## config.mk

```make
export PLATFORM = ihp-sg13g2
export DESIGN_NAME = serial_word_receiver
export DESIGN_NICKNAME = d
export VERILOG_FILES = /design/src/rtl/serial_word_receiver.sv
export SDC_FILE = /design/constraint.sdc
export NUM_CORES = 1
export LEC_CHECK = 0
export BUFFER_PORTS_ARGS = -buffer_cell sg13g2_buf_2
export CAP_MARGIN = 20
export CELL_PAD_IN_SITES_DETAIL_PLACEMENT = 1
export CELL_PAD_IN_SITES_GLOBAL_PLACEMENT = 1
export CORE_MARGIN = 20
export CORE_UTILIZATION = 40
export DETAILED_ROUTE_END_ITERATION = 7
export PLACE_DENSITY = 0.78
export SETUP_SLACK_MARGIN = 0.05
export SLEW_MARGIN = 20
export SYNTH_ARGS = -nofsm -noshare
export SYNTH_HDL_FRONTEND = slang
export SYNTH_SLANG_ARGS = --single-unit
```

## constraint.sdc

```tcl
create_clock -name clock -period 1.1 [get_ports clock]
set_input_delay 0.055 -clock clock [delete_from_list [all_inputs] [get_ports clock]]
set_output_delay 0.055 -clock clock [all_outputs]
set_load 0.01 [all_outputs]
```

## src/rtl/serial_word_receiver.sv

```systemverilog
// UART-style word receiver: start bit, WORD_SIZE data bits LSB first, stop bit.
// Define SERIAL_RX_PARITY_EN to expect an even parity bit between data and stop.
module serial_word_receiver #(
  parameter int WORD_SIZE    = 4,
  parameter int CLKS_PER_BIT = 10
) (
  input  logic                 clock,
  input  logic                 reset,
  input  logic                 rx,
  output logic [WORD_SIZE-1:0] data_out,
  output logic                 valid,
  output logic                 frame_error,
  output logic                 busy,
  output logic [6:0]           hex
);

  localparam int CNT_W = $clog2(CLKS_PER_BIT);
  localparam int BIT_W = (WORD_SIZE > 1) ? $clog2(WORD_SIZE) : 1;
  localparam logic [CNT_W-1:0] CNT_LAST = CNT_W'(CLKS_PER_BIT - 1);
  localparam logic [CNT_W-1:0] CNT_HALF = CNT_W'(CLKS_PER_BIT / 2 - 1);
  localparam logic [BIT_W-1:0] BIT_LAST = BIT_W'(WORD_SIZE - 1);

  typedef enum logic [2:0] {IDLE, START, DATA, PARITY, STOP, WAIT_IDLE} state_t;

  state_t               state, state_n;
  logic [CNT_W-1:0]     cnt, cnt_n;
  logic [BIT_W-1:0]     bit_cnt, bit_n;
  logic [WORD_SIZE-1:0] shift, shift_n;
  logic [WORD_SIZE-1:0] data_n;
  logic [6:0]           hex_n;
  logic                 valid_n, ferr_n, busy_n;
  logic                 rx_meta, rx_sync, rx_prev;
  logic [1:0]           sync_live;
  logic                 start_edge;
  logic                 parity_good;

  function automatic logic [6:0] seg7(input logic [3:0] n);
    case (n)
      4'h0: seg7 = 7'b1000000;
      4'h1: seg7 = 7'b1111001;
      4'h2: seg7 = 7'b0100100;
      4'h3: seg7 = 7'b0110000;
      4'h4: seg7 = 7'b0011001;
      4'h5: seg7 = 7'b0010010;
      4'h6: seg7 = 7'b0000010;
      4'h7: seg7 = 7'b1111000;
      4'h8: seg7 = 7'b0000000;
      4'h9: seg7 = 7'b0010000;
      4'hA: seg7 = 7'b0001000;
      4'hB: seg7 = 7'b0000011;
      4'hC: seg7 = 7'b1000110;
      4'hD: seg7 = 7'b0100001;
      4'hE: seg7 = 7'b0000110;
      default: seg7 = 7'b0001110;
    endcase
  endfunction

  // sync_live marks when rx_sync holds a real line sample rather than its reset
  // value, so a line held low through reset never looks like a falling edge.
  always_ff @(posedge clock) begin
    if (reset) begin
      rx_meta   <= 1'b1;
      rx_sync   <= 1'b1;
      rx_prev   <= 1'b0;
      sync_live <= '0;
    end else begin
      rx_meta   <= rx;
      rx_sync   <= rx_meta;
      sync_live <= {sync_live[0], 1'b1};
      rx_prev   <= sync_live[1] ? rx_sync : 1'b0;
    end
  end

  assign start_edge = rx_prev & ~rx_sync;

`ifdef SERIAL_RX_PARITY_EN
  logic par_ok, par_ok_n;

  always_ff @(posedge clock) begin
    if (reset) par_ok <= 1'b0;
    else       par_ok <= par_ok_n;
  end

  assign parity_good = par_ok;
`else
  assign parity_good = 1'b1;
`endif

  always_comb begin
    state_n = state;
    cnt_n   = cnt;
    bit_n   = bit_cnt;
    shift_n = shift;
    data_n  = data_out;
    hex_n   = hex;
    valid_n = 1'b0;
    ferr_n  = 1'b0;
`ifdef SERIAL_RX_PARITY_EN
    par_ok_n = par_ok;
`endif
    case (state)
      IDLE: begin
        if (start_edge) begin
          state_n = START;
          cnt_n   = '0;
          bit_n   = '0;
        end
      end
      START: begin
        if (cnt == CNT_HALF) begin
          cnt_n   = '0;
          state_n = rx_sync ? IDLE : DATA;
        end else begin
          cnt_n = cnt + 1'b1;
        end
      end
      DATA: begin
        if (cnt == CNT_LAST) begin
          cnt_n                = '0;
          shift_n              = shift >> 1;
          shift_n[WORD_SIZE-1] = rx_sync;
          bit_n                = bit_cnt + 1'b1;
          if (bit_cnt == BIT_LAST) begin
`ifdef SERIAL_RX_PARITY_EN
            state_n = PARITY;
`else
            state_n = STOP;
`endif
          end
        end else begin
          cnt_n = cnt + 1'b1;
        end
      end
`ifdef SERIAL_RX_PARITY_EN
      PARITY: begin
        if (cnt == CNT_LAST) begin
          cnt_n    = '0;
          par_ok_n = ~(^shift ^ rx_sync);
          state_n  = STOP;
        end else begin
          cnt_n = cnt + 1'b1;
        end
      end
`endif
      STOP: begin
        if (cnt == CNT_LAST) begin
          cnt_n = '0;
          if (rx_sync) begin
            state_n = IDLE;
            if (parity_good) begin
              valid_n = 1'b1;
              data_n  = shift;
              hex_n   = seg7(4'(shift));
            end else begin
              ferr_n = 1'b1;
            end
          end else begin
            ferr_n  = 1'b1;
            state_n = WAIT_IDLE;
          end
        end else begin
          cnt_n = cnt + 1'b1;
        end
      end
      WAIT_IDLE: begin
        if (rx_sync) state_n = IDLE;
      end
      default: state_n = IDLE;
    endcase
    busy_n = (state_n != IDLE);
  end

  always_ff @(posedge clock) begin
    if (reset) begin
      state       <= IDLE;
      cnt         <= '0;
      bit_cnt     <= '0;
      shift       <= '0;
      data_out    <= '0;
      hex         <= 7'b1111111;
      valid       <= 1'b0;
      frame_error <= 1'b0;
      busy        <= 1'b0;
    end else begin
      state       <= state_n;
      cnt         <= cnt_n;
      bit_cnt     <= bit_n;
      shift       <= shift_n;
      data_out    <= data_n;
      hex         <= hex_n;
      valid       <= valid_n;
      frame_error <= ferr_n;
      busy        <= busy_n;
    end
  end

endmodule

```

# After elaboration in Yosys (flattened, before gate mapping)
# Memories as Yosys holds them, arrays and structs flattened. A register that Yosys moved wholly into a read port is not among the register bits.
# Cells that the tools add are included.
# Widths: inputs -> output; s select.
[word_totals]
mem_bits_ro = 112
wordCells = 60
n_memories = 1
reg_bits = 25
[mem_list]
columns = ["memory", "depth", "word_bits", "read_ports", "rd_ports_with_merged_regs", "wr", "line_no", "text"]
rows = [
  ["(name not given)", 16, 7, 1, 1, 0, "38", "case (n)"],
]
[classes]
addsub = 2
n_bitwise = 5
reduce_logical = 11
eq_ne = 9
n_mux = 19
[ops]
columns = ["cell", "n"]
rows = [
  ["$mux 3", 7],
  ["$pmux 3 s5", 1],
  ["$mux 4", 3],
  ["$pmux 4 s3", 1],
  ["$eq 3x3->1 const B", 2],
  ["$mux 2", 3],
  ["$reduce_and 3->1", 2],
  ["$reduce_bool 3->1", 2],
  ["$add 4x1->4 const B", 1],
  ["$eq 4x3->1 const B", 1],
  ["$eq 4x4->1 const B", 1],
  ["$ne 2x2->1 const B", 2],
  ["$not 1->1", 4],
  ["$pmux 2 s2", 1],
  ["$reduce_and 2->1", 2],
  ["$reduce_or 2->1", 2],
  ["$eq 3x1->1 const B", 1],
  ["$eq 3x2->1 const B", 1],
  ["$logic_not 3->1", 1],
  ["$mux 1", 3],
  ["$reduce_or 3->1", 1],
  ["$add 2x1->2 const B", 1],
  ["$eq 2x2->1 const B", 1],
  ["$reduce_bool 2->1", 1],
  ["$and 1x1->1", 1],
]

# Logic depth before layout (Yosys ltp)
# Gate-level depths: netlist of run 1.
[logic_depth]
word_depth = 5
ltp_mapped = 7

# Least setup slack after synthesis of run 1
# No wires, ideal clock.
[synth_path]
path_kind = "register to register"
from = "register cnt[0]"
to = "register shift[2]"
slack_ps = 117
path_buffers = 1
t_required_ps = 978
setup_ps = 122
synth_period_minus_slack_ps = 983
path_stages_with_launch = 6
t_arrival_ps = 861
path_cell_list = "dfrbpq_1 nor2b_1 and4_1 buf_8 mux2_1 nor2_1"
[synth_via]
elab_chain_cells = 2
[synth_rtl]
columns = ["item", "line_no", "text"]
rows = [
  ["from (decl)", "26", "logic [CNT_W-1:0] cnt, cnt_n;"],
  ["from (signal assigned)", "186", "cnt <= cnt_n;"],
  ["$eq 4x4->1", "118", "if (cnt == CNT_LAST) begin"],
  ["$reduce_and 2->1 (no source line)", "--", ""],
  ["to (signal assigned)", "188", "shift <= shift_n;"],
  ["to (decl)", "28", "logic [WORD_SIZE-1:0] shift, shift_n;"],
]
# Every way passes these cells.
# A chain may end at the register's enable or synchronous reset.

# Worst setup path in the final report of run 1
[layout_path]
from = "register cnt[2]"
to = "register hex[3]"
[layout_via]
elab_chain_cells = 2
[layout_rtl]
columns = ["item", "line_no", "text"]
rows = [
  ["$eq 4x4->1", "146", "if (cnt == CNT_LAST) begin"],
  ["$reduce_and 3->1 (no source line)", "--", ""],
  ["to (decl)", "14", "output logic [6:0] hex"],
]
# Every way passes these cells.

==> results of run 1 <==
## per-stage QoR
step | setup slack [ps] | utilization, % | power, mW | area (um2)
CTS | 31.24 | 51.20 | 2.174 | 3720
detailed placement | 0.2721 | 48.40 | 1.596 | 3516
floorplan | 116.7 | - | 1.584 | 3293
global placement | 40.31 | 48.40 | 1.595 | 3516
finish | 91.84 | 53.25 | 2.159 | 3868
global route | 4.813 | 53.25 | 2.240 | 3868
## cells in the mapped netlist
cell type | number | share of area (%)
sg13g2_nand2b_1 | 5 | 1.5
sg13g2_nand3_1 | 9 | 2.7
sg13g2_and3_1 | 2 | 0.83
sg13g2_a21oi_2 | 1 | 0.47
sg13g2_a21o_1 | 5 | 2.1
sg13g2_tiehi | 1 | 0.24
sg13g2_and4_1 | 1 | 0.47
sg13g2_or2_1 | 4 | 1.2
sg13g2_nand2_1 | 16 | 3.8
sg13g2_nor3_1 | 2 | 0.59
sg13g2_a21oi_1 | 18 | 5.3
sg13g2_mux2_1 | 5 | 3.0
sg13g2_buf_8 | 2 | 1.5
sg13g2_buf_1 | 6 | 1.4
sg13g2_dfrbpq_1 | 32 | 51
sg13g2_nor4_1 | 1 | 0.35
sg13g2_and2_1 | 6 | 1.8
sg13g2_nor3_2 | 1 | 0.53
sg13g2_nor2b_1 | 7 | 2.1
sg13g2_inv_1 | 9 | 1.6
sg13g2_buf_4 | 1 | 0.47
sg13g2_a22oi_1 | 8 | 2.8
sg13g2_buf_2 | 1 | 0.30
sg13g2_nor2_2 | 2 | 0.71
sg13g2_o21ai_1 | 18 | 5.3
sg13g2_nor2_1 | 24 | 5.7
sg13g2_nand2b_2 | 2 | 0.95
sg13g2_a221oi_1 | 1 | 0.47
sg13g2_nand3b_1 | 2 | 0.83
## cells by family after synthesis
family                 Yosys count  share of synthesized area (%)
multiplexers                     5                          2.957
AO/OA/AOI/OAI                   51                          16.49
buffers and inverters           19                          5.323
flip-flops                      32                          51.10
AND/OR/NAND/NOR                 84                          23.89
other                            1                         0.2366
## layer usage
| metal | GRT usage (%) | vias up |
|---|---|---|
| Metal1 | - | 814 |
| Metal2 | 12.61 | 670 |
| Metal3 | 8.574 | 6 |
| Metal4 | 0 | 0 |
| Metal5 | 0 | - |
## layout by cell type (no fill, tap or decap)
cell / n
sg13g2_nand3_1: 9
sg13g2_dlygate4sd3_1: 1
sg13g2_and4_2: 1
sg13g2_dfrbpq_1: 28
sg13g2_inv_1: 8
sg13g2_nand3b_1: 2
sg13g2_nor4_2: 1
sg13g2_and3_1: 2
sg13g2_a21oi_2: 4
sg13g2_nor2b_2: 2
sg13g2_nor3_2: 1
sg13g2_nor3_1: 2
sg13g2_dfrbpq_2: 4
sg13g2_a22oi_1: 8
sg13g2_or2_1: 4
sg13g2_nor2b_1: 5
sg13g2_tiehi: 32
sg13g2_o21ai_1: 18
sg13g2_nor2_2: 4
sg13g2_buf_8: 3
sg13g2_a21o_2: 1
sg13g2_nor2_1: 22
sg13g2_a221oi_1: 1
sg13g2_inv_2: 1
sg13g2_a21o_1: 4
sg13g2_buf_4: 11
sg13g2_buf_1: 26
sg13g2_nand2_1: 16
sg13g2_nand2b_2: 2
sg13g2_buf_2: 22
sg13g2_mux2_1: 5
sg13g2_and2_1: 6
sg13g2_a21oi_1: 15
sg13g2_nand2b_1: 5
## how the worst max path moves through the flow
stage             start           to  slack [ps]
6_report         cnt[2]       hex[3]          90
5_1_grt        state[2]       cnt[2]           5
4_1_cts          cnt[1]  data_out[2]          30
3_5_place_dp     cnt[0]     shift[2]         0.3
3_3_place_gp     cnt[1]  data_out[0]          40
2_1_floorplan    cnt[0]     shift[2]         120
## power by group
group	internal [mW]	total, mW	switching [mW]
Combinational	0.0127	0.0446	0.0319
Clock	0.299	0.574	0.275
Sequential	1.54	1.54	0.00360
Total	1.85	2.16	0.311
## state kept, by name, indices dropped and copies added, names as in the netlist, 2 cells and up
register / count
state: 3
sync_live: 2
hex: 7
bit_cnt: 2
shift: 4
cnt: 4
data_out: 4
## critical path, stage by stage (launching register included)
cell	delay (ps)
sg13g2_dfrbpq_2	200
sg13g2_nand2b_2	120
sg13g2_nor2_2	70
sg13g2_nand3_1	90
sg13g2_buf_4	110
sg13g2_buf_4	90
sg13g2_a21o_1	120
sg13g2_a21o_1	100
## final cells by class
| cell class | instances | area (um2) | area share (%) |
|---|---|---|---|
| inverter | 9 | 50.80 | 1.313 |
| sequential | 32 | 1575 | 40.71 |
| clock buffer | 9 | 130.6 | 3.377 |
| timing repair buffer | 54 | 504.4 | 13.04 |
| multi-input combinational | 140 | 1375 | 35.55 |
| tie | 32 | 232.2 | 6.004 |
## what timing repair did
action                                 4_1_cts  5_1_grt
setup endpoints to repair                   19       25
setup buffers                                6        8
endpoints found under the hold margin        1        0
pin swaps                                    3       11
hold buffers                                 1        0
gates resized for setup                      5       20
==> results by stage, run 1 <==
Job:
- Across the run, the number of max-cap violations was 0.

Worst setup path:
- The biggest fanout along the worst timing path is 7.
- The setup slack of the worst register-to-register path is 90 ps.
- At the worst endpoint, the required time is 1210 ps.
- The type of the worst setup path is reg -> reg.
- The kind of launch point of the worst setup path is a flip-flop.
- The worst flop-to-flop path endpoint is hex[3].
- STA puts the critical path data arrival time at 1120 ps.
- The startpoint of the lowest-slack register-to-register path is cnt[2].
- The worst setup path is captured at a flip-flop.
- The number of cells traversed by the worst register-to-register path is 7.

Synthesis:
- The number of standard cells after synthesis is 192.
- Dividing the synthesized area by the synthesized cell count gives 15.98 um2.
- Counting distinct cell types in the post-synthesis netlist gives 29.
- The Yosys warning count is 1.
- The synthesized flop and latch total is 32.
- The register area share after synthesis is 51.10%.
- In this run the cell area of the synthesized design comes to 3068 um2.

CTS:
- The maximum clock path buffer count is 2.
- The clock tree synthesis step divided the H-tree into 3 levels.
- Buffers inserted during clock tree synthesis total 9.
- The clock net sink count is 32.
- Clock latency on the worst-skew pair, taken at its later pin, is 220 ps.
- The clock root buffer is sg13g2_buf_4.
- The clock-pin slew on the worst setup and hold paths is 40 ps.
- TritonCTS built the clock tree.

Floorplan:
- The floorplan step defined a die boundary enclosing 16280 um2.
- The effective utilization at floorplan is 42.23%.
- The I/O pin total is 17.
- The die span in y is 127.6 um.
- The number of tap cells added at floorplan is 0.
- The floorplan step set the die width to 127.6 um.
- The core footprint is 7265 um2.
- In this run the core area contains 22 standard-cell rows.

Drt:
- The final layout contains routed wiring with a total length of 5.919 mm.
- The wire length the detailed router placed on Metal2 is 3.242 mm.
- Using the TritonRoute via totals, the vias-per-cell ratio works out to 5.399.
- The number of search-and-repair iterations in the first detailed-routing pass is 4.
- The via count is 1490.
- The Metal4 layer wire length in the routed design is 36 um.
- For this block, the initial DRC count from the detailed router was 85.
- After detailed routing, the Metal3 layer carries 2.640 mm of wire.
- The highest layer used for signal routing is Metal4.
- After detailed routing, the number of remaining DRC violations is 0.
- Dividing the detail-routed wire length by the instance count gives 21.45 um.
- The count of nets left with antenna violations after detail routing is 0.

Finish:
- The total of fill cells in the finished design is 509.
- The ratio of cells with drive above 1 in the final layout is 20.65%.
- The repair_antennas step left the layout with diodes totalling 0.
- The final cell count without fillers is 276.
- The net count reported at finish is 281.
- The area growth from synthesis to layout is 26.08%.

Timing:
- The max-fanout violation count is 0.
- The count of endpoints failing setup in the final report is 0.
- The slew at the pin with the worst max-slew slack is 188.2 ps.
- For the final routed database, the setup TNS stands at 0 ps.
- The share of the clock period used by the worst path is 91.65%.
- Derived from the worst setup path, the maximum achievable clock frequency is 991.9 MHz.
- The final critical-path required period is 1008 ps.
- The total count of hold-check failures in the final report is 0.
- The total count of max-transition violations in the final report is 0.
- The remaining max-slew budget at the tightest pin is 92.49%.
- The clock arrives with 3.501 ps of skew.
- Across all hold checks on the routed design, the worst slack comes to 109.1 ps.
- Setup repair after global routing could not meet its margin everywhere.

Pwr:
- The cell leakage power is 203.2 nW.
- Across the VDD grid, the largest voltage drop is 3.540 mV.
- In this run the power density over the cells is 558.2 nW/um2.

Place:
- The number of placed instances with taps included is 252.
- The total half-perimeter wirelength after legalization and detailed placement is 4.208 mm.
- The number of buffer cells added on primary ports is 16.
- The placer's final routability congestion estimate is 0.4741.

Status:
- The flow ran to the end, and the final reports show no timing, DRC or antenna violations.

Global routing:
- The first-pass GRT wire length is 9.266 mm.
- The initial antenna violation count came to 0.
- Across every metal layer, demand over resource in global routing totals 5.177%.
- Entering global routing, the biggest net connects 9 pins.
- Global routing finished with a remaining overflow of 0.
- The number of global-route vias before repair is 1655.

Hold path:
- The end of the worst hold path is hex[4].
- Along the worst hold path, the cell count comes to 3.
- The hold path startpoint is reset.
- The path class of the lowest-slack min-delay path is in -> reg.
(Power assumes the default switching activity.)
==> run 2, diff against run 1 <==
Settings changed: CORE_UTILIZATION 40 to 30, PLACE_DENSITY 0.78 to 0.62.
==> run 2 against run 1 <==
Clock skew up 2.6 ps. Via count down 1.1%. Clock power down 1%. Critical endpoint unchanged. Hold slack better by 150 ps. Sequential power about the same. Worst setup slack worse by 12 ps. Final cell count down 1.4%. Sequential share of layout area up 0.31 points. Non-clock buffer count down 4. Power down 0.19%. Maximum frequency down 1.2%. Cell area down 0.52%. Highest routed layer unchanged.
==> results by stage, run 2 (synthesis gave the netlist of run 1 again) <==
Status:
- The flow ran to the end, and the final reports show no timing, DRC or antenna violations.

Finish:
- The ratio of cells with drive above 1 in the final layout is 21.32% (+0.67 points).
- The area growth from synthesis to final layout is 25.43%.
- The post-layout instance area came to 3848 um2 (-0.52%).
- The multi-input combinational cell area is 1368 um2 (-0.53%).
- The register with the most flip-flops in the final layout is hex.
- The number of antenna repair diodes was 0 (unchanged).
- The final cell count without fillers was 272 (-1.4%).
- The number of flip-flops under the largest register name is 7 (unchanged).
- The most common cell after layout, fill and taps aside is sg13g2_tiehi.
- The top cell types in the final layout, fill and taps aside, are sg13g2_tiehi, sg13g2_dfrbpq_1, sg13g2_buf_2, sg13g2_buf_1, sg13g2_nor2_1.
- The sequential cell area is 1579 um2 (+0.23%).
- The net count reported at finish was 277 (-1.4%).
- The total of fill cells in the finished design came to 719 (+41%).

Timing:
- The remaining max-slew budget at the tightest pin is 91.79% (-0.71 points).
- The total count of max-transition violations in the final report is 0 (unchanged).
- The final setup skew came to 6.064 ps (+2.563 ps).
- The total count of hold-check failures in the final report is 0 (unchanged).
- The share of the clock period used by the worst path is 92.78% (+1.1 points).
- Setup repair after global routing could not meet its margin everywhere.
- The total negative slack came to 0 ps (unchanged).
- The highest achievable clock rate is 979.8 MHz (-1.2%).
- The max-fanout violation count is 0 (unchanged).
- The final critical-path required period is 1021 ps (+12.41 ps).
- The count of endpoints failing setup in the final report is 0 (unchanged).
- The slew at the pin with the worst max-slew slack was 206.0 ps (+17.76 ps).

Worst setup path:
- The worst path buffer plus inverter count is 2 (unchanged).
- The worst setup path is captured at a flip-flop.
- STA classifies the critical path startpoint as a flip-flop.
- The slowest stage of the critical path belongs to the cell sg13g2_dfrbpq_2.
- The data required time at the worst endpoint is 1210 ps (about the same).
- The stage delay of the slowest cell on the critical path is 200 ps (about the same).
- The biggest fanout along the worst timing path is 8 (+1).
- The cell family contributing the most delay on the critical path is simple AND/OR/NAND/NOR gates.
- Traced cell by cell, the critical path runs through nand2b_2 -> nor2_2 -> nand3_1 -> buf_4 -> buf_4 -> a21o_1 -> a21o_1.
- The type of the worst setup path is reg -> reg.
- The data arrival time of the critical path is 1140 ps (+20 ps).

CTS:
- The CTS tree is done.
- The root buffer cell chosen for the clock tree is sg13g2_buf_4.
- The number of buffers inserted during clock tree synthesis was 9 (unchanged).
- The clock-pin slew on the worst setup and hold paths is 40 ps (about the same).
- The clock latency on the worst-skew pair is 230 ps (about the same).
- The clock net sink count came to 32 (unchanged).
- The H-tree depth is 3 (unchanged).
- The maximum clock path buffer count is 2 (unchanged).

Floorplan:
- The width of the die came to 141.1 um (+11%).
- The die span in y is 141.1 um (+11%).
- The core footprint is 9907 um2 (+36%).
- The number of cell rows is 26 (+18%).
- The overall die area is 19920 um2 (+22%).
- The I/O pin total was 17 (unchanged).
- The number of tap cells added at floorplan is 0 (unchanged).
- The effective utilization at floorplan is 30.97% (-11 points).

Place:
- The number of buffer cells added on primary ports is 16 (unchanged).
- The placed standard-cell area came to 3518 um2 (about the same).
- The total half-perimeter wirelength after legalization and detailed placement is 4.435 mm (+5.4%).
- The number of placed instances with taps included was 251 (-0.40%).
- The placer's final routability congestion estimate came to 0.4758 (+0.36%).

Drt:
- The DRC violation count after routing is 0 (unchanged).
- The via count came to 1473 (-1.1%).
- The count of nets left with antenna violations after detail routing is 0 (unchanged).
- The average routed wire per standard cell is 21.59 um (+0.66%).
- The initial DRC count was 44 (-48%).
- The total wire length after detailed routing is 5.872 mm (-0.79%).
- The number of search-and-repair iterations in the first detailed-routing pass was 4 (unchanged).
- The ratio of routed vias to standard cells is 5.415 (+0.31%).

Pwr:
- The ratio of total power to cell area is 560.0 nW/um2 (+0.33%).
- The maximum vdd drop is 4.067 mV (+15%).
- The cell leakage power is 370.2 nW (+82%).

Global routing:
- The largest net degree at the start of global routing is 9 (unchanged).
- The initial antenna violation count is 0 (unchanged).
- The global routing usage summed across all routing layers is 4.342% (-0.83 points).
- The number of global-route vias before repair is 1625 (-1.8%).
- The first-pass GRT wire length is 9.518 mm (+2.7%).
- The overflow left after global routing came to 0 (unchanged).

Job:
- The max-capacitance violation count came to 0 (unchanged).

Hold path:
- The path class of the lowest-slack min-delay path is reg -> reg.
[run 2: cell types whose count changed in the layout (fill, tap and decap cells not counted), sizes merged]
cell,delta
buf,-5
dlygate4sd3,+1
[run 2: cell type report]
type | instances | share of cell area [%]
clock buffers | 9 | 3.395
inverters | 9 | 1.414
repair buffers | 50 | 12.59
multi-input cells | 140 | 35.55
tie cells | 32 | 6.035
flip-flops and latches | 32 | 41.02
[run 2: worst register-to-register path, stage delays in order, from the launching register on]
cell and delay, ps:
sg13g2_dfrbpq_2 200, sg13g2_nand2b_2 120, sg13g2_nor2_2 80, sg13g2_nand3_1 90, sg13g2_buf_4 100, sg13g2_buf_4 100
sg13g2_a21o_1 120, sg13g2_a21o_1 100
[run 2: power breakdown]
part | internal [mW] | switching (mW) | total, mW
Sequential | 1.54 | 0.00325 | 1.54
Combinational | 0.0145 | 0.0312 | 0.0458
Clock | 0.298 | 0.270 | 0.568
Total | 1.85 | 0.304 | 2.16
[run 2: path summary, 6_finish.rpt]
kind | slack, ps | endpoint | cells after the start | start
hold / removal | 260 | sync_live[1] | 1 | sync_live[0]
hold reg to reg | 260 | sync_live[1] | 1 | sync_live[0]
setup / recovery | 80 | hex[3] | 7 | cnt[2]
setup reg to reg | 80 | hex[3] | 7 | cnt[2]
[run 2: stage by stage]
step           utilization [%]  total power [mW]  hold slack, ps  worst slack [ps]
3_5_place_dp             35.51             1.596           227.2             20.40
4_1_cts                  37.75             2.176           262.2             53.96
6_report                 38.85             2.155           261.4             79.43
2_1_floorplan                -             1.584           160.2             116.7
5_1_grt                  38.85             2.229           281.5             24.92
3_3_place_gp             35.51             1.597           225.6             4.398
[run 2: metal layers]
metal / global-route usage [%] / wire, um / part of all wire (%)
Metal2: 11.13 / 3294 / 56
Metal3: 6.782 / 2557 / 44
Metal4: 0 / 20 / 0.34
Metal5: 0 / 0 / 0
[run 2: timing repair]
item,CTS,global route
hold buffers,2,0
cloned,0,0
endpoints found under the hold margin,2,0
pin swaps,3,10
setup buffers,5,5
endpoints found under the setup margin,11,20
gates resized for setup,8,16
==> run 3, diff against run 2 <==
Settings changed: RECOVER_POWER set to 100.
==> run 3 against run 2 <==
Count of clock-buffer cells in the layout unchanged. Maximum frequency up 0.24%. First-iteration DRC count up 32%. Final cell count unchanged.
==> results by stage, run 3 (synthesis gave the netlist of run 1 again) <==
Finish:
- The core occupancy in the finished layout is 38.39% (-0.46 points).
- The number of antenna repair diodes was 0 (unchanged).
- The most common cell after layout, fill and taps aside is sg13g2_buf_1.
- In the layout the commonest cells are sg13g2_buf_1, sg13g2_tiehi, sg13g2_dfrbpq_1, sg13g2_nor2_1, sg13g2_o21ai_1.
- The register with the most flip-flops is hex.
- The post-layout instance area is 3803 um2 (-1.2%).
- The area growth from synthesis to layout is 23.95%.
- The ratio of cells with drive above 1 in the final layout came to 15.07% (-6.3 points).
- The number of flip-flops under the largest register name is 7 (unchanged).
- The total of fill cells in the finished design is 729 (+1.4%).
- The net count reported at finish is 277 (unchanged).

Drt:
- The ratio of routed vias to standard cells was 5.375 (-0.75%).
- The average routed wire per standard cell came to 21.58 um (about the same).
- The via count came to 1462 (-0.75%).
- The count of nets left with antenna violations after detail routing is 0 (unchanged).
- The Metal4 layer wire length in the routed design is 20 um (unchanged).
- The Metal3 wire length was 2.562 mm (+0.20%).
- In this run the top signal layer used is Metal4.
- The number of search-and-repair iterations in the first detailed-routing pass was 4 (unchanged).
- The total wire length after detailed routing came to 5.870 mm (about the same).
- The wire length the detailed router placed on Metal2 is 3.288 mm (-0.18%).
- The initial DRC count is 58 (+32%).
- The DRC violation count after routing came to 0 (unchanged).

Worst setup path:
- The number of cells traversed by the worst register-to-register path is 7 (unchanged).
- In this run the worst setup path begins at cnt[2].
- The setup slack of the worst register-to-register path is 80 ps (about the same).
- The data required time at the worst endpoint is 1190 ps (-20 ps).
- Walking the worst path, the cells encountered are buf_2 -> inv_4 -> nor4_2 -> buf_2 -> o21ai_1 -> nand3b_1 -> a21oi_1.
- The critical path ends at cnt[0].
- The total stage count of the critical path is 7 (unchanged).
- The top cell family by delay on the critical path is compound AO/OA/AOI/OAI gates.
- The cell occurring most often along the worst timing path is sg13g2_buf_2.
- The endpoint kind of the worst setup timing path is a flip-flop.
- The worst flop-to-flop path endpoint is cnt[0].
- The worst setup path is of the reg -> reg kind.
- The slowest cell on the critical path is sg13g2_dfrbpq_2.
- The kind of launch point of the worst setup path is a flip-flop.
- The stage delay of the slowest cell on the critical path is 190 ps (about the same).
- The biggest fanout along the worst timing path came to 4 (-4).
- The data arrival time of the critical path is 1110 ps (-30 ps).
- The worst path buffer plus inverter count is 3 (+1).
- The startpoint of the lowest-slack register-to-register path is cnt[2].

Floorplan:
- The die span in y is 141.1 um (unchanged).
- The number of tap cells added at floorplan is 0 (unchanged).
- The width of the die is 141.1 um (unchanged).
- The number of cell rows was 26 (unchanged).
- The I/O pin total is 17 (unchanged).
- The effective utilization at floorplan is 30.97% (unchanged).
- The core footprint was 9907 um2 (unchanged).
- The overall die area is 19920 um2 (unchanged).

Pwr:
- The cell leakage power is 370.3 nW (about the same).
- The power after layout came to 2.154 mW (about the same).
- The maximum vdd drop was 4.040 mV (-0.68%).
- The ratio of total power to cell area is 566.5 nW/um2 (+1.2%).

Place:
- The placed standard-cell area is 3518 um2 (unchanged).
- The pre-CTS setup slack is 20.40 ps (unchanged).
- The placer's final routability congestion estimate is 0.4758 (unchanged).
- The total half-perimeter wirelength after legalization and detailed placement is 4.435 mm (unchanged).
- The number of buffer cells added on primary ports is 16 (unchanged).

Timing:
- The max-fanout violation count is 0 (unchanged).
- The total count of hold-check failures in the final report was 0 (unchanged).
- The total negative slack is 0 ps (unchanged).
- The final setup skew is 5.776 ps (-0.2883 ps).
- The total count of max-transition violations in the final report is 0 (unchanged).
- Setup repair after global routing could not meet its margin everywhere.
- The highest achievable clock rate was 982.2 MHz (+0.24%).
- The count of endpoints failing setup in the final report is 0 (unchanged).
- The final critical-path required period is 1018 ps (-2.428 ps).
- The minimum setup slack in the final design is 81.86 ps (+2.428 ps).
- The share of the clock period used by the worst path came to 92.56% (-0.22 points).
- The remaining max-slew budget at the tightest pin came to 91.78% (about the same).
- The slew at the pin with the worst max-slew slack came to 206.0 ps (+0.03839 ps).

Global routing:
- The overflow left after global routing is 0 (unchanged).
- The global routing usage summed across all routing layers is 4.342% (unchanged).
- The first-pass GRT wire length was 9.518 mm (unchanged).
- The number of global-route vias before repair came to 1625 (unchanged).
- The initial antenna violation count is 0 (unchanged).
- The largest net degree at the start of global routing is 9 (unchanged).

CTS:
- The number of buffers inserted during clock tree synthesis is 9 (unchanged).
- The clock-pin slew on the worst setup and hold paths is 40 ps (about the same).
- The CTS tree is done.
- The clock latency on the worst-skew pair is 230 ps (about the same).
- The maximum clock path buffer count was 2 (unchanged).
- The tree is rooted in a sg13g2_buf_4.
- The H-tree depth was 3 (unchanged).
- The clock net sink count was 32 (unchanged).

Hold path:
- The path class of the lowest-slack min-delay path is reg -> reg.

Status:
- The flow ran to the end, and the final reports show no timing, DRC or antenna violations.

Job:
- The max-capacitance violation count was 0 (unchanged).
run 3: changes by cell type in the layout (fill, tap and decap cells not counted):
cell	change
sg13g2_and4_2	-1
sg13g2_buf_2	-15
sg13g2_buf_1	+16
sg13g2_and4_1	+1
sg13g2_buf_8	-1
run 3: per-stage QoR:
stage	std cells	hold WS [ps]
4_1_cts	267	262.2
3_5_place_dp	251	227.2
2_1_floorplan	223	160.2
3_3_place_gp	251	225.6
6_report	272	261.3
5_1_grt	272	281.5
run 3: how the worst min path moves through the flow:
stage | startpoint | endpoint | slack (ps) | cells past startpoint
finish | sync_live[0] | sync_live[1] | 260 | 1
global route | sync_live[0] | sync_live[1] | 280 | 1
CTS | sync_live[0] | sync_live[1] | 260 | 1
detailed placement | rx | rx_meta | 230 | 2
global placement | reset | sync_live[1] | 230 | 2
floorplan | rx | rx_meta | 160 | 1
run 3: area by class of cell:
type	count	area, um2	area share [%]
Inverter	9	54.43	1.431
Tie cell	32	232.2	6.107
Multi-Input combinational cell	140	1366	35.93
Clock buffer	9	130.6	3.435
Timing Repair Buffer	50	440.9	11.59
Sequential cell	32	1579	41.51
run 3: repair_timing:
item                                   in CTS  in global routing
pin swaps                                   3                 10
gates resized for setup                     8                 16
hold buffers                                2                  0
endpoints found under the hold margin       2                  0
setup endpoints to repair                  11                 20
setup buffers                               5                  5
run 3: power breakdown:
group / switching (mW) / internal [mW]
logic: 0.0312 / 0.0141
clock network: 0.269 / 0.298
registers: 0.00325 / 1.54
total: 0.304 / 1.85
run 3: routing by layer:
metal   track usage [%]  up-vias
Metal5                0        -
Metal4                0        0
Metal3            6.782        8
Metal2            11.13      642
Metal1                -      812
run 3: worst register-to-register path, delay by kind of cell, from the launching register on:
kind / cells / stage delay [ps]
buffers and inverters: 3 / 220
DFF: 1 / 190
and+or+nand+nor: 2 / 180
AOI/OAI and AO/OA: 2 / 300
